File: src/rtl/bin2bcd_seq_if.sv
// Handshake and result bundle between the processor output port and bin2bcd_seq.
// The master issues start/bin_in; the slave (converter) returns busy/done/bcd/overflow.
interface bin2bcd_seq_if;
  logic        start;
  logic [31:0] bin_in;
  logic        busy;
  logic        done;
  logic [31:0] bcd;
  logic        overflow;

  modport master (
    output start,
    output bin_in,
    input  busy,
    input  done,
    input  bcd,
    input  overflow
  );

  modport slave (
    input  start,
    input  bin_in,
    output busy,
    output done,
    output bcd,
    output overflow
  );
endinterface

File: src/rtl/bin2bcd_seq.sv
// Iterative 32-bit binary to 8-digit BCD converter (double dabble, 32 cycles per value).
// Optional macro BIN2BCD_LEADING_ZERO_BLANK_EN writes leading zero digits as 4'hF.
module bin2bcd_seq (
  input  logic                sys_clock,
  input  logic                reset,
  bin2bcd_seq_if.slave        bus
);

  typedef enum logic {
    IDLE,
    CONV
  } state_t;

  state_t      state, state_next;
  logic [31:0] shift_q, shift_next;
  logic [39:0] acc_q, acc_next;
  logic [4:0]  count_q, count_next;
  logic [31:0] bcd_q, bcd_next;
  logic        overflow_q, overflow_next;
  logic        done_q, done_next;
  logic        busy_q, busy_next;
  logic [39:0] acc_shifted;

  function automatic logic [39:0] add3_digits(input logic [39:0] acc);
    logic [39:0] res;
    res = acc;
    for (int i = 0; i < 10; i++) begin
      if (acc[i*4 +: 4] >= 4'd5)
        res[i*4 +: 4] = acc[i*4 +: 4] + 4'd3;
    end
    return res;
  endfunction

`ifdef BIN2BCD_LEADING_ZERO_BLANK_EN
  // Digits above the highest nonzero one become blank; the units digit always shows.
  function automatic logic [31:0] blank_leading(input logic [31:0] digits);
    logic [31:0] res;
    logic        seen_nonzero;
    res          = digits;
    seen_nonzero = 1'b0;
    for (int i = 7; i >= 1; i--) begin
      if (digits[i*4 +: 4] != 4'd0)
        seen_nonzero = 1'b1;
      if (!seen_nonzero)
        res[i*4 +: 4] = 4'hF;
    end
    return res;
  endfunction
`endif

  assign acc_shifted = {add3_digits(acc_q)[38:0], shift_q[31]};

  always_ff @(posedge sys_clock or posedge reset) begin
    if (reset) begin
      state      <= IDLE;
      shift_q    <= '0;
      acc_q      <= '0;
      count_q    <= '0;
      bcd_q      <= '0;
      overflow_q <= 1'b0;
      done_q     <= 1'b0;
      busy_q     <= 1'b0;
    end else begin
      state      <= state_next;
      shift_q    <= shift_next;
      acc_q      <= acc_next;
      count_q    <= count_next;
      bcd_q      <= bcd_next;
      overflow_q <= overflow_next;
      done_q     <= done_next;
      busy_q     <= busy_next;
    end
  end

  // Results are only written on the final shift, so bcd/overflow never show partial values.
  always_comb begin
    state_next    = state;
    shift_next    = shift_q;
    acc_next      = acc_q;
    count_next    = count_q;
    bcd_next      = bcd_q;
    overflow_next = overflow_q;
    done_next     = 1'b0;
    busy_next     = busy_q;

    unique case (state)
      IDLE: begin
        if (bus.start) begin
          shift_next = bus.bin_in;
          acc_next   = '0;
          count_next = '0;
          busy_next  = 1'b1;
          state_next = CONV;
        end
      end
      CONV: begin
        shift_next = {shift_q[30:0], 1'b0};
        acc_next   = acc_shifted;
        count_next = count_q + 5'd1;
        if (count_q == 5'd31) begin
`ifdef BIN2BCD_LEADING_ZERO_BLANK_EN
          bcd_next = blank_leading(acc_shifted[31:0]);
`else
          bcd_next = acc_shifted[31:0];
`endif
          overflow_next = (acc_shifted[39:32] != 8'd0);
          done_next     = 1'b1;
          busy_next     = 1'b0;
          state_next    = IDLE;
        end
      end
      default: state_next = IDLE;
    endcase
  end

  assign bus.busy     = busy_q;
  assign bus.done     = done_q;
  assign bus.bcd      = bcd_q;
  assign bus.overflow = overflow_q;

endmodule

File: src/flat_wrapper.sv
// flat-port wrapper written by rule: the top's interface ports become plain ports
module bin2bcd_seq_flat 
  (sys_clock, reset, bus_start, bus_bin_in, bus_busy, bus_done, bus_bcd, bus_overflow);
  bin2bcd_seq_if bus_i ();
  input  logic sys_clock;
  input  logic reset;
  input wire logic [$bits(bus_i.start)-1:0] bus_start;
  input wire logic [$bits(bus_i.bin_in)-1:0] bus_bin_in;
  output wire logic [$bits(bus_i.busy)-1:0] bus_busy;
  output wire logic [$bits(bus_i.done)-1:0] bus_done;
  output wire logic [$bits(bus_i.bcd)-1:0] bus_bcd;
  output wire logic [$bits(bus_i.overflow)-1:0] bus_overflow;
  assign bus_i.start = bus_start;
  assign bus_i.bin_in = bus_bin_in;
  assign bus_busy = bus_i.busy;
  assign bus_done = bus_i.done;
  assign bus_bcd = bus_i.bcd;
  assign bus_overflow = bus_i.overflow;
  bin2bcd_seq u_core (.sys_clock(sys_clock), .reset(reset), .bus(bus_i));
endmodule
File: config.mk
export PLATFORM = ihp-sg13g2
export DESIGN_NAME = bin2bcd_seq_flat
export DESIGN_NICKNAME = d
export VERILOG_FILES = /design/src/rtl/bin2bcd_seq_if.sv /design/src/rtl/bin2bcd_seq.sv /design/src/flat_wrapper.sv
export SDC_FILE = /design/constraint.sdc
export NUM_CORES = 1
export LEC_CHECK = 0
export ABC_AREA = 1
export BUFFER_PORTS_ARGS = -buffer_cell sg13g2_buf_2
export CAP_MARGIN = 25
export CORE_MARGIN = 35
export CORE_UTILIZATION = 30
export DETAILED_ROUTE_END_ITERATION = 10
export GPL_TIMING_DRIVEN = 0
export PLACE_DENSITY = 0.47
export RECOVER_POWER = 50
export SLEW_MARGIN = 25
export SYNTH_ARGS = -nofsm -noshare
export SYNTH_HDL_FRONTEND = slang
export SYNTH_SLANG_ARGS = --single-unit
File: constraint.sdc
create_clock -name sys_clock -period 2 [get_ports sys_clock]
set_input_delay 0 -clock sys_clock [delete_from_list [all_inputs] [get_ports sys_clock]]
set_output_delay 0 -clock sys_clock [all_outputs]
set_load 0.005 [all_outputs]
==> results of run 1 <==
per-stage QoR:
stage / hold slack (ps) / utilization / total power [µW]
after floorplan: 110 / - / 6450
after global placement: 184 / 0.329 / 7210
after detailed placement: 185 / 0.339 / 7360
after CTS: 167 / 0.410 / 10800
after global routing: 178 / 0.408 / 11200
final: 191 / 0.408 / 10700
area by class of cell:
type / count / area, µm² / share of cell area
Clock buffer: 49 / 1500 / 0.119
Timing Repair Buffer: 151 / 1510 / 0.119
Multi-Input combinational cell: 379 / 3430 / 0.271
Clock inverter: 15 / 81.6 / 0.00644
Inverter: 42 / 234 / 0.0185
Buffer: 23 / 377 / 0.0298
Sequential cell: 113 / 5540 / 0.437
cell usage in the layout (no fill, tap or decap):
master         instances
nand2_1              168
buf_8                 40
a21oi_1               14
dfrbpq_1             113
nor2_2                 7
nand2_2                2
buf_16                18
nor2b_1                7
or2_1                  1
a22oi_1               10
nor3_1                 2
xnor2_1               17
nand3_1               33
inv_1                 54
buf_2                 38
dlygate4sd3_1         39
nand2b_1               1
buf_4                  2
nor2b_2                1
mux2_1                23
buf_1                 86
nor3_2                 1
o21ai_1               67
inv_2                  3
nor2_1                25
sequential cells by signal (all words and copies together) (netlist names):
signal / cells
u_core.acc_q: 40
u_core.bus.bcd: 32
u_core.bus.busy: 1
u_core.bus.done: 1
u_core.bus.overflow: 1
u_core.count_q: 5
u_core.shift_q: 32
u_core.state: 1
repair_timing:
| action | 4_1_cts | 5_1_grt |
|---|---|---|
| setup buffers | 0 | 0 |
| endpoints found under the hold margin | 43 | 0 |
| resized for setup | 0 | 1 |
| setup endpoints to repair | 0 | 15 |
| hold buffers | 39 | 0 |
critical path, delay by kind of cell, from the launching register on:
family | cells | cell delay [ps]
DFF | 1 | 180
buffers and inverters | 7 | 1260
and+or+nand+nor | 2 | 230
AOI/OAI and AO/OA | 1 | 50
power groups by stage:
stage / Clock [µW] / Combinational, µW / Sequential (µW)
after floorplan: 0 / 1610 / 4840
after detailed placement: 0 / 2430 / 4930
final: 3320 / 2430 / 4910
after global placement: 0 / 2290 / 4910
after CTS: 3350 / 2540 / 4920
after global routing: 3480 / 2770 / 4990
cells by family (layout without fill, tap and decap cells):
group                  after synthesis  count (layout)  synth area share
XOR/XNOR                            17              17            0.0258
AO/OA/AOI/OAI                       91              91            0.0880
AND/OR/NAND/NOR                    248             248             0.201
flip-flops                         113             113             0.578
buffers and inverters               65             280            0.0638
multiplexers                        23              23            0.0436
worst max-delay path by stage:
stage	slack, ps	cells past startpoint	start	end
CTS	60	9	u_core.state	u_core.bus.bcd[24]
global placement	280	2	reset	u_core.bus.overflow
floorplan	800	1	reset	u_core.acc_q[0]
global route	5	10	u_core.state	u_core.shift_q[0]
detailed placement	80	9	u_core.state	u_core.bus.bcd[23]
finish	150	10	u_core.state	u_core.shift_q[0]
metal layers:
layer | wire, µm | up-vias | part of all wire | track usage
Metal5 | 0 | - | 0 | 0
Metal4 | 175 | 0 | 0.0084 | 0.000208
Metal3 | 9640 | 46 | 0.46 | 0.0771
Metal2 | 11000 | 2043 | 0.53 | 0.107
Metal1 | - | 2320 | - | -
==> key figures, run 1 <==
Run status
  – Status: finished, violations left
  – Failing checks: fanout limit

Worst setup path
  – Setup slack, reg-to-reg: roughly 150 ps
  – RR Endpoint: u_core.shift_q[0]
  – CP max-delay cell: dlygate4sd3_1
  – CP arrival: around 2100 ps
  – Required @ worst endpoint: 2250 ps
  – Largest stage delay, worst path: between 300 and 400 ps
  – Cell mode on critical path: buf_1
  – Critical Setup Path Class: reg2reg
  – Worst path cell trace: buf_8 > buf_1 > nor2_2 > buf_2 > buf_1 > buf_4 > buf_1 > nand2_1 > o21ai_1 > dlygate4sd3_1
  – Worst R2R Start: u_core.state
  – CP startpoint kind: register
  – Crit end category: register
  – Worst-case reg-to-reg path depth: 10
  – Worst-path maximum fanout: 8

Synthesis
  – Synth Warn #: 1
  – Yosys top cell area share: 0.578
  – Top-count cell post-synth: nand2_1
  – Synth Cell Area: about 9600 µm²
  – Synth cell count leaders: 168 x nand2_1, 113 x dfrbpq_1, 67 x o21ai_1
  – Seq/Total Area, Yosys: 0.578
  – Top cells by area, synth: dfrbpq_1 58%, nand2_1 13%, o21ai_1 6.3%
  – Post-Synthesis Net Count: 592
  – Yosys cell types: 24
  – Mean post-synth cell area: 17.2 µm²
  – Yosys reg bits: ~110
  – Post-synthesis cell count: ~560
  – Leading register cell type out of synthesis: dfrbpq_1
  – Cell taking the most area after synthesis: dfrbpq_1

Floorplan
  – Die Y: between 200 and 250 µm
  – Ports: 70
  – Rows: 46
  – Die Area: between 60000 and 70000 µm²
  – Total core area: slightly above 30000 µm²
  – Die width: between 200 and 250 µm
  – Initial Utilization: 0.309
  – Tap Cells: 0

Layout
  – Final cell count without fillers: ~770
  – Area grow syn2layout: 32.3%
  – Fraction of layout cells with a size suffix above 1: 0.145
  – Antenna diode count: 0
  – Fill count: 1918
  – Final Cell Area: between 10000 and 15000 µm²
  – Nets@finish: about 790

Hold path
  – Hold path startpoint: bus_bin_in[23]
  – Hold endpoint: u_core.shift_q[23]
  – Hold WC Path Type: in2reg
  – Hold depth: 4

Pwr
  – Sequential share of power: 0.461
  – Cell Int Power: ~8000 µW
  – Max IR drop VDD: 0.0109 V
  – Pwr Density: 840 nW/µm²
  – Switching Share: 0.251
  – Switch Pwr: roughly 2700 µW
  – Pleak: approximately 1.2 µW
  – Combinational share of power: 0.228
  – Clock Power Share: 0.311

Route
  – Avg WL per Cell: about 27 µm
  – DRC viols: 0
  – Antenna violation net count after detailed routing: 0
  – WL final: about 21000 µm
  – Vias per inst: between 5 and 6
  – Vias: about 4.4k
  – Initial DRC count: 200
  – First-pass DRT Iterations: 4

GRT
  – First-pass GRT wire length: between 30000 and 40000 µm
  – Largest net degree at the start of global routing: 17
  – Total gr overflow: 0
  – Vias in the first global route: 4690
  – Initial antenna violation count: 0
  – Total GRT Usage: 0.0454

STA
  – Final WS setup: about 150 ps
  – Worst slew pin tran: approximately 250 ps
  – Max-fanout violation count: 1
  – Setup violators final: 0
  – Fmax: 542 MHz
  – Final Critical Period: ~1800 ps
  – Period utilisation layout: 0.923
  – Final hold vios: 0
  – Rel. slew slack: 0.900
  – Unrepaired setup endpoints after global routing: false
  – Setup TNS: 0 ps
  – Final Slew Violations: 0
  – Layout Skew: around 3.4 ps

Placed design
  – Port bufs: 69
  – Area after DPL: 10500 µm²
  – Pre-CTS WS: about 76 ps
  – GPL Wtd Cong: between 0.4 and 0.5
  – Dpl hpwl: about 16000 µm
  – Placed cells: between 600 and 700

Clock network
  – Reg clk slew, reported paths: 20 ps
  – Clock Sinks: between 100 and 150
  – Clk buf depth: 3
  – H-tree levels: 5
  – CTS tree: built
  – Worst skew pair latency: ~360 ps
  – CTS root buf: buf_8
  – Num CTS Buffers: 49

Flow run
  – Max-Cap Viols: 0
(Power assumes the default switching activity.)
==> inputs of run 2 (changes only) <==
- PLACE_DENSITY: 0.47 -> 0.45
- clock period: 2 -> 1.7 ns (I/O delays scaled with it)
==> run 2 against run 1 <==
Against the previous run: first-iteration DRC count shrank 7.5%; via count shrank 1.2%; clock skew grew 5.2 ps; highest routed layer unchanged; maximum frequency grew 20%; cell area shrank 0.40%; clock power grew 18%; critical path depth shrank 1; the run still ends with fanout limit unresolved.
==> key figures, run 2 (synthesis gave the netlist of run 1 again) <==
Route
  – WL final: 21000 µm (+0.86%)
  – Antenna violation net count after detailed routing: 0 (unchanged)
  – Initial DRC count: 185 (-7.5%)
  – Vias: 4355 (-1.2%)
  – Avg WL per Cell: 27.4 µm (+1.5%)
  – Vias per inst: 5.68 (-0.58%)
  – First-pass DRT Iterations: 4 (unchanged)
  – DRC viols: 0 (unchanged)

Placed design
  – GPL Wtd Cong: 0.495 (-0.38%)
  – Placed cells: 668 (-0.15%)
  – Area after DPL: 10500 µm² (about the same)
  – Dpl hpwl: 15600 µm (-0.79%)
  – Port bufs: 69 (unchanged)
  – Pre-CTS WS: -208 ps (-284 ps)

Layout
  – Antenna diode count: 0 (unchanged)
  – Final cell count without fillers: 767 (-0.65%)
  – Area grow syn2layout: 31.8%
  – Final Cell Area: 12600 µm² (-0.40%)
  – Fraction of layout cells with a size suffix above 1: 0.158 (+0.0127)
  – Fill count: 1940 (+1.1%)
  – Commonest cells after routing, fill and taps aside: 168 x nand2_1, 113 x dfrbpq_1, 76 x buf_1
  – Max reg flops: 40 (unchanged)
  – Most common cell after layout, fill and taps aside: nand2_1
  – Nets@finish: 789 (-0.63%)
  – Top reg by flops: u_core.acc_q

Pwr
  – Switching Share: 0.252 (+0.000952)
  – Sequential share of power: 0.462 (about the same)
  – Pwr Density: 989 nW/µm² (+18%)
  – Max IR drop VDD: 0.00710 V (-35%)
  – Cell Int Power: 9340 µW (+17%)
  – Combinational share of power: 0.225 (-0.003)
  – Switch Pwr: 3150 µW (+18%)
  – Pleak: 1.24 µW (-0.19%)
  – Clock Power Share: 0.313 (+0.002)

Worst setup path
  – Required @ worst endpoint: 1940 ps (-310 ps)
  – Critical Setup Path Class: reg2reg
  – Largest stage delay, worst path: 200 ps (-190 ps)
  – CP arrival: 1780 ps (-310 ps)
  – CP max-delay cell: mux2_1
  – Cell mode on critical path: buf_8
  – Worst R2R Start: u_core.state
  – CP startpoint kind: register
  – Crit path max-delay family: buffers and inverters
  – Worst path cell trace: buf_8 > buf_1 > nand2_2 > nor3_2 > buf_8 > buf_4 > buf_16 > buf_2 > mux2_1
  – Worst path bufs/invs: 6 (-1)
  – Worst-path maximum fanout: 8 (unchanged)
  – Worst Setup SP: u_core.state
  – Crit end category: register

Floorplan
  – Die width: 249 µm (unchanged)
  – Die Area: 61900 µm² (unchanged)
  – Initial Utilization: 0.309 (unchanged)
  – Die Y: 249 µm (unchanged)
  – Total core area: 31000 µm² (unchanged)
  – Rows: 46 (unchanged)
  – Ports: 70 (unchanged)
  – Tap Cells: 0 (unchanged)

Clock network
  – Num CTS Buffers: 49 (unchanged)
  – Clk buf depth: 3 (unchanged)
  – H-tree levels: 5 (unchanged)
  – Clock Sinks: 113 (unchanged)
  – CTS root buf: buf_8
  – Post-CTS setup buffers: 0 (unchanged)
  – Worst skew pair latency: 370 ps (about the same)
  – CTS tree: built
  – Reg clk slew, reported paths: 20 ps (about the same)

GRT
  – Total gr overflow: 0 (unchanged)
  – Vias in the first global route: 4656 (-0.72%)
  – First-pass GRT wire length: 32100 µm (+0.70%)
  – Total GRT Usage: 0.0464 (+0.000970)
  – Initial antenna violation count: 0 (unchanged)
  – Largest net degree at the start of global routing: 17 (unchanged)

Run status
  – Failing checks: fanout limit
  – Status: finished, violations left

STA
  – Final Slew Violations: 0 (unchanged)
  – Final hold vios: 0 (unchanged)
  – Fmax: 652 MHz (+20%)
  – Layout Skew: 8.57 ps (+5.16 ps)
  – Period utilisation layout: 0.903 (-0.0204)
  – Unrepaired setup endpoints after global routing: false
  – Max-fanout violation count: 1 (unchanged)
  – Worst slew pin tran: 253 ps (+1.31 ps)
  – Rel. slew slack: 0.899 (about the same)
  – Final Critical Period: 1530 ps (-312 ps)
  – Setup TNS: 0 ps (unchanged)
  – Final WS setup: 165 ps (+11.6 ps)
  – Setup violators final: 0 (unchanged)

Flow run
  – Max-Cap Viols: 0 (unchanged)

Hold path
  – Hold WC Path Type: in2async
-- run 2: cell types whose count changed in the layout (fill, tap and decap cells not counted), sizes merged --
| cell | delta |
|---|---|
| dlygate4sd3 | -4 |
| buf | -1 |
-- run 2: path summary, 6_finish.rpt --
kind | endpoint | slack (ps) | cells after the start
setup / recovery | u_core.bus.bcd[23] | 170 | 9
hold / removal | u_core.acc_q[38] | 90 | 3
setup reg to reg | u_core.bus.bcd[23] | 170 | 9
hold reg to reg | u_core.bus.busy | 290 | 2
max in group asynchronous | u_core.shift_q[5] | 950 | 6
min in group sys_clock | u_core.shift_q[23] | 190 | 4
-- run 2: area by class of cell --
cell class	instances	area (µm²)	area share
timing repair buffer	146	1460	0.116
multi-input combinational	379	3430	0.272
clock buffer	49	1500	0.119
clock inverter	15	81.6	0.00646
buffer	23	377	0.0299
inverter	42	234	0.0185
sequential	113	5540	0.438
-- run 2: worst reg2reg max path: stages (launching register included) --
cell	delay, ps
dfrbpq_1	190
buf_8	70
buf_1	170
nand2_2	110
nor3_2	150
buf_8	120
buf_4	160
buf_16	100
buf_2	150
mux2_1	200
-- run 2: what timing repair did --
item                       in CTS  in global routing
hold endpoints to repair       43                  0
setup endpoints to repair      26                 20
hold buffers                   35                  0
gates cloned                    0                  0
resized for setup               3                  4
-- run 2: per-stage QoR --
step	hold slack, ps	total power (µW)	util
floorplan	110	7590	-
global placement	183	8490	0.329
detailed placement	188	8650	0.339
CTS	78.3	12700	0.408
global route	125	13200	0.407
finish	91.4	12500	0.407
-- run 2: layer usage --
layer / up-vias / GRT usage / wire (µm)
Metal3: 46 / 0.0745 / 9270
Metal4: 0 / 0.00194 / 380
Metal1: 2315 / - / -
Metal2: 1994 / 0.113 / 11400
Metal5: - / 0 / 0
-- run 2: power by group through the flow --
stage	Sequential (µW)	Clock, µW	Combinational [µW]
4_1_cts	5790	3960	2940
3_5_place_dp	5790	0	2860
6_report	5770	3910	2810
5_1_grt	5890	4110	3220
2_1_floorplan	5690	0	1900
3_3_place_gp	5780	0	2700
==> inputs of run 3 (changes only) <==
- RECOVER_POWER: 50 -> 25
==> run 3 against run 2 <==
Against the previous run: the run still ends with fanout limit unresolved; non-clock buffer count stayed put; hold slack worse by 6.2 ps; clock skew barely moved; utilization up 0.18 points; setup slack improved by 4.0 ps; sequential share of layout area decreased by 0.19 points; cell count unchanged; first-iteration DRC count is 7.0% lower; clock power about the same; total power increased by 0.51%; wire length rose by 0.17%; sequential cell count stayed put.
==> key figures, run 3 (synthesis gave the netlist of run 1 again) <==
Floorplan
  – Total core area: 31000 µm² (unchanged)
  – Rows: 46 (unchanged)
  – Die width: 249 µm (unchanged)
  – Tap Cells: 0 (unchanged)
  – Ports: 70 (unchanged)
  – Die Y: 249 µm (unchanged)
  – Die Area: 61900 µm² (unchanged)
  – Initial Utilization: 0.309 (unchanged)

Pwr
  – Pwr Density: 989 nW/µm² (about the same)
  – Max IR drop VDD: 0.00854 V (+20%)
  – Pleak: 1.24 µW (about the same)
  – Total power: 12600 µW (+0.51%)

Route
  – First-pass DRT Iterations: 4 (unchanged)
  – Vias: 4325 (-0.69%)
  – DRC viols: 0 (unchanged)
  – Avg WL per Cell: 27.5 µm (+0.17%)
  – Initial DRC count: 172 (-7.0%)
  – Antenna violation net count after detailed routing: 0 (unchanged)
  – Vias per inst: 5.64 (-0.69%)
  – WL final: 21100 µm (+0.17%)

STA
  – Worst slew pin tran: 251 ps (-1.30 ps)
  – Period utilisation layout: 0.900 (-0.00232)
  – Max-fanout violation count: 1 (unchanged)
  – Setup violators final: 0 (unchanged)
  – Final Slew Violations: 0 (unchanged)
  – Layout Skew: 8.52 ps (-0.0508 ps)
  – Final Critical Period: 1530 ps (-3.95 ps)
  – Fmax: 653 MHz (+0.26%)
  – Rel. slew slack: 0.900 (about the same)
  – Final hold vios: 0 (unchanged)
  – Setup TNS: 0 ps (unchanged)
  – Unrepaired setup endpoints after global routing: false
  – Fin Hold WS: 85.2 ps (-6.17 ps)

Worst setup path
  – Worst Setup SP: u_core.state
  – Worst-case reg-to-reg path depth: 9 (unchanged)
  – Required @ worst endpoint: 1940 ps (about the same)
  – Worst path cell trace: buf_8 > buf_1 > nand2_2 > nor3_2 > buf_8 > buf_4 > buf_16 > buf_2 > mux2_1
  – CP max-delay cell: dfrbpq_1
  – Largest stage delay, worst path: 190 ps (about the same)
  – Worst R2R Start: u_core.state
  – CP arrival: 1770 ps (about the same)
  – Crit end category: register
  – Setup slack, reg-to-reg: 170 ps (about the same)
  – Critical Setup Path Class: reg2reg
  – Crit path to: u_core.bus.bcd[23]
  – CP startpoint kind: register
  – RR Endpoint: u_core.bus.bcd[23]
  – Worst-path maximum fanout: 8 (unchanged)
  – Cell mode on critical path: buf_8

Clock network
  – H-tree levels: 5 (unchanged)
  – Num CTS Buffers: 49 (unchanged)
  – Clock Sinks: 113 (unchanged)
  – Post-CTS setup buffers: 0 (unchanged)
  – CTS tree: built
  – Worst skew pair latency: 370 ps (about the same)
  – Reg clk slew, reported paths: 20 ps (about the same)
  – CTS root buf: buf_8
  – Clk buf depth: 3 (unchanged)

Layout
  – Commonest cells after routing, fill and taps aside: 168 x nand2_1, 113 x dfrbpq_1, 77 x buf_2
  – Fraction of layout cells with a size suffix above 1: 0.198 (+0.0404)
  – Nets@finish: 789 (unchanged)
  – Area grow syn2layout: 32.4%
  – Max reg flops: 40 (unchanged)
  – Most common cell after layout, fill and taps aside: nand2_1
  – Antenna diode count: 0 (unchanged)
  – Final Cell Area: 12700 µm² (+0.45%)
  – Top reg by flops: u_core.acc_q

Placed design
  – GPL Wtd Cong: 0.495 (unchanged)
  – Dpl hpwl: 15600 µm (unchanged)
  – Port bufs: 69 (unchanged)
  – Area after DPL: 10500 µm² (unchanged)

GRT
  – Largest net degree at the start of global routing: 17 (unchanged)
  – Total GRT Usage: 0.0464 (unchanged)
  – Vias in the first global route: 4656 (unchanged)
  – First-pass GRT wire length: 32100 µm (unchanged)
  – Initial antenna violation count: 0 (unchanged)
  – Total gr overflow: 0 (unchanged)

Flow run
  – Max-Cap Viols: 0 (unchanged)

Hold path
  – Hold WC Path Type: in2async

Run status
  – Status: finished, violations left
  – Failing checks: fanout limit
## run 3: layer usage
metal,vias to the layer above,GRT usage,share of wire,wire [µm]
Metal5,-,0,0,0
Metal4,0,0.00194,0.018,378
Metal3,43,0.0745,0.44,9220
Metal2,1967,0.113,0.54,11500
Metal1,2315,-,-,-
## run 3: cell type report
cell class                      count  area [µm²]
Sequential cell                   113        5540
Fill cell                        1927       18400
Buffer                             23         377
Timing Repair Buffer              146        1520
Clock inverter                     15        81.6
Multi-Input combinational cell    379        3430
Inverter                           42         234
Clock buffer                       49        1500
## run 3: worst min path at each step
stage,depth (start not counted),slack (ps),to
5_1_grt,3,130,u_core.acc_q[38]
2_1_floorplan,2,110,u_core.shift_q[0]
3_5_place_dp,3,190,u_core.shift_q[0]
3_3_place_gp,3,180,u_core.shift_q[0]
6_report,3,90,u_core.acc_q[38]
4_1_cts,3,80,u_core.acc_q[38]
## run 3: metrics by stage
stage	util	setup WS [ps]	std cells
global route	0.409	47.5	767
finish	0.409	169	767
detailed placement	0.339	-208	668
floorplan	-	502	557
CTS	0.408	43.5	767
global placement	0.329	-44.9	626
## run 3: worst max-delay path, delay by kind of cell (launching register included)
kind | cells | cell delay, ps
buf+inv | 6 | 770
simple gates | 2 | 260
flops | 1 | 190
mux | 1 | 190
## run 3: what timing repair did
item / 4_1_cts / 5_1_grt
endpoints found under the hold margin: 43 / 0
resized for setup: 3 / 4
setup endpoints to repair: 26 / 20
hold buffers: 35 / 0
## run 3: power breakdown
group          switching [µW]  total, µW  internal (µW)
Combinational            1550       2870           1320
Clock                    1100       3910           2810
Sequential                507       5780           5270
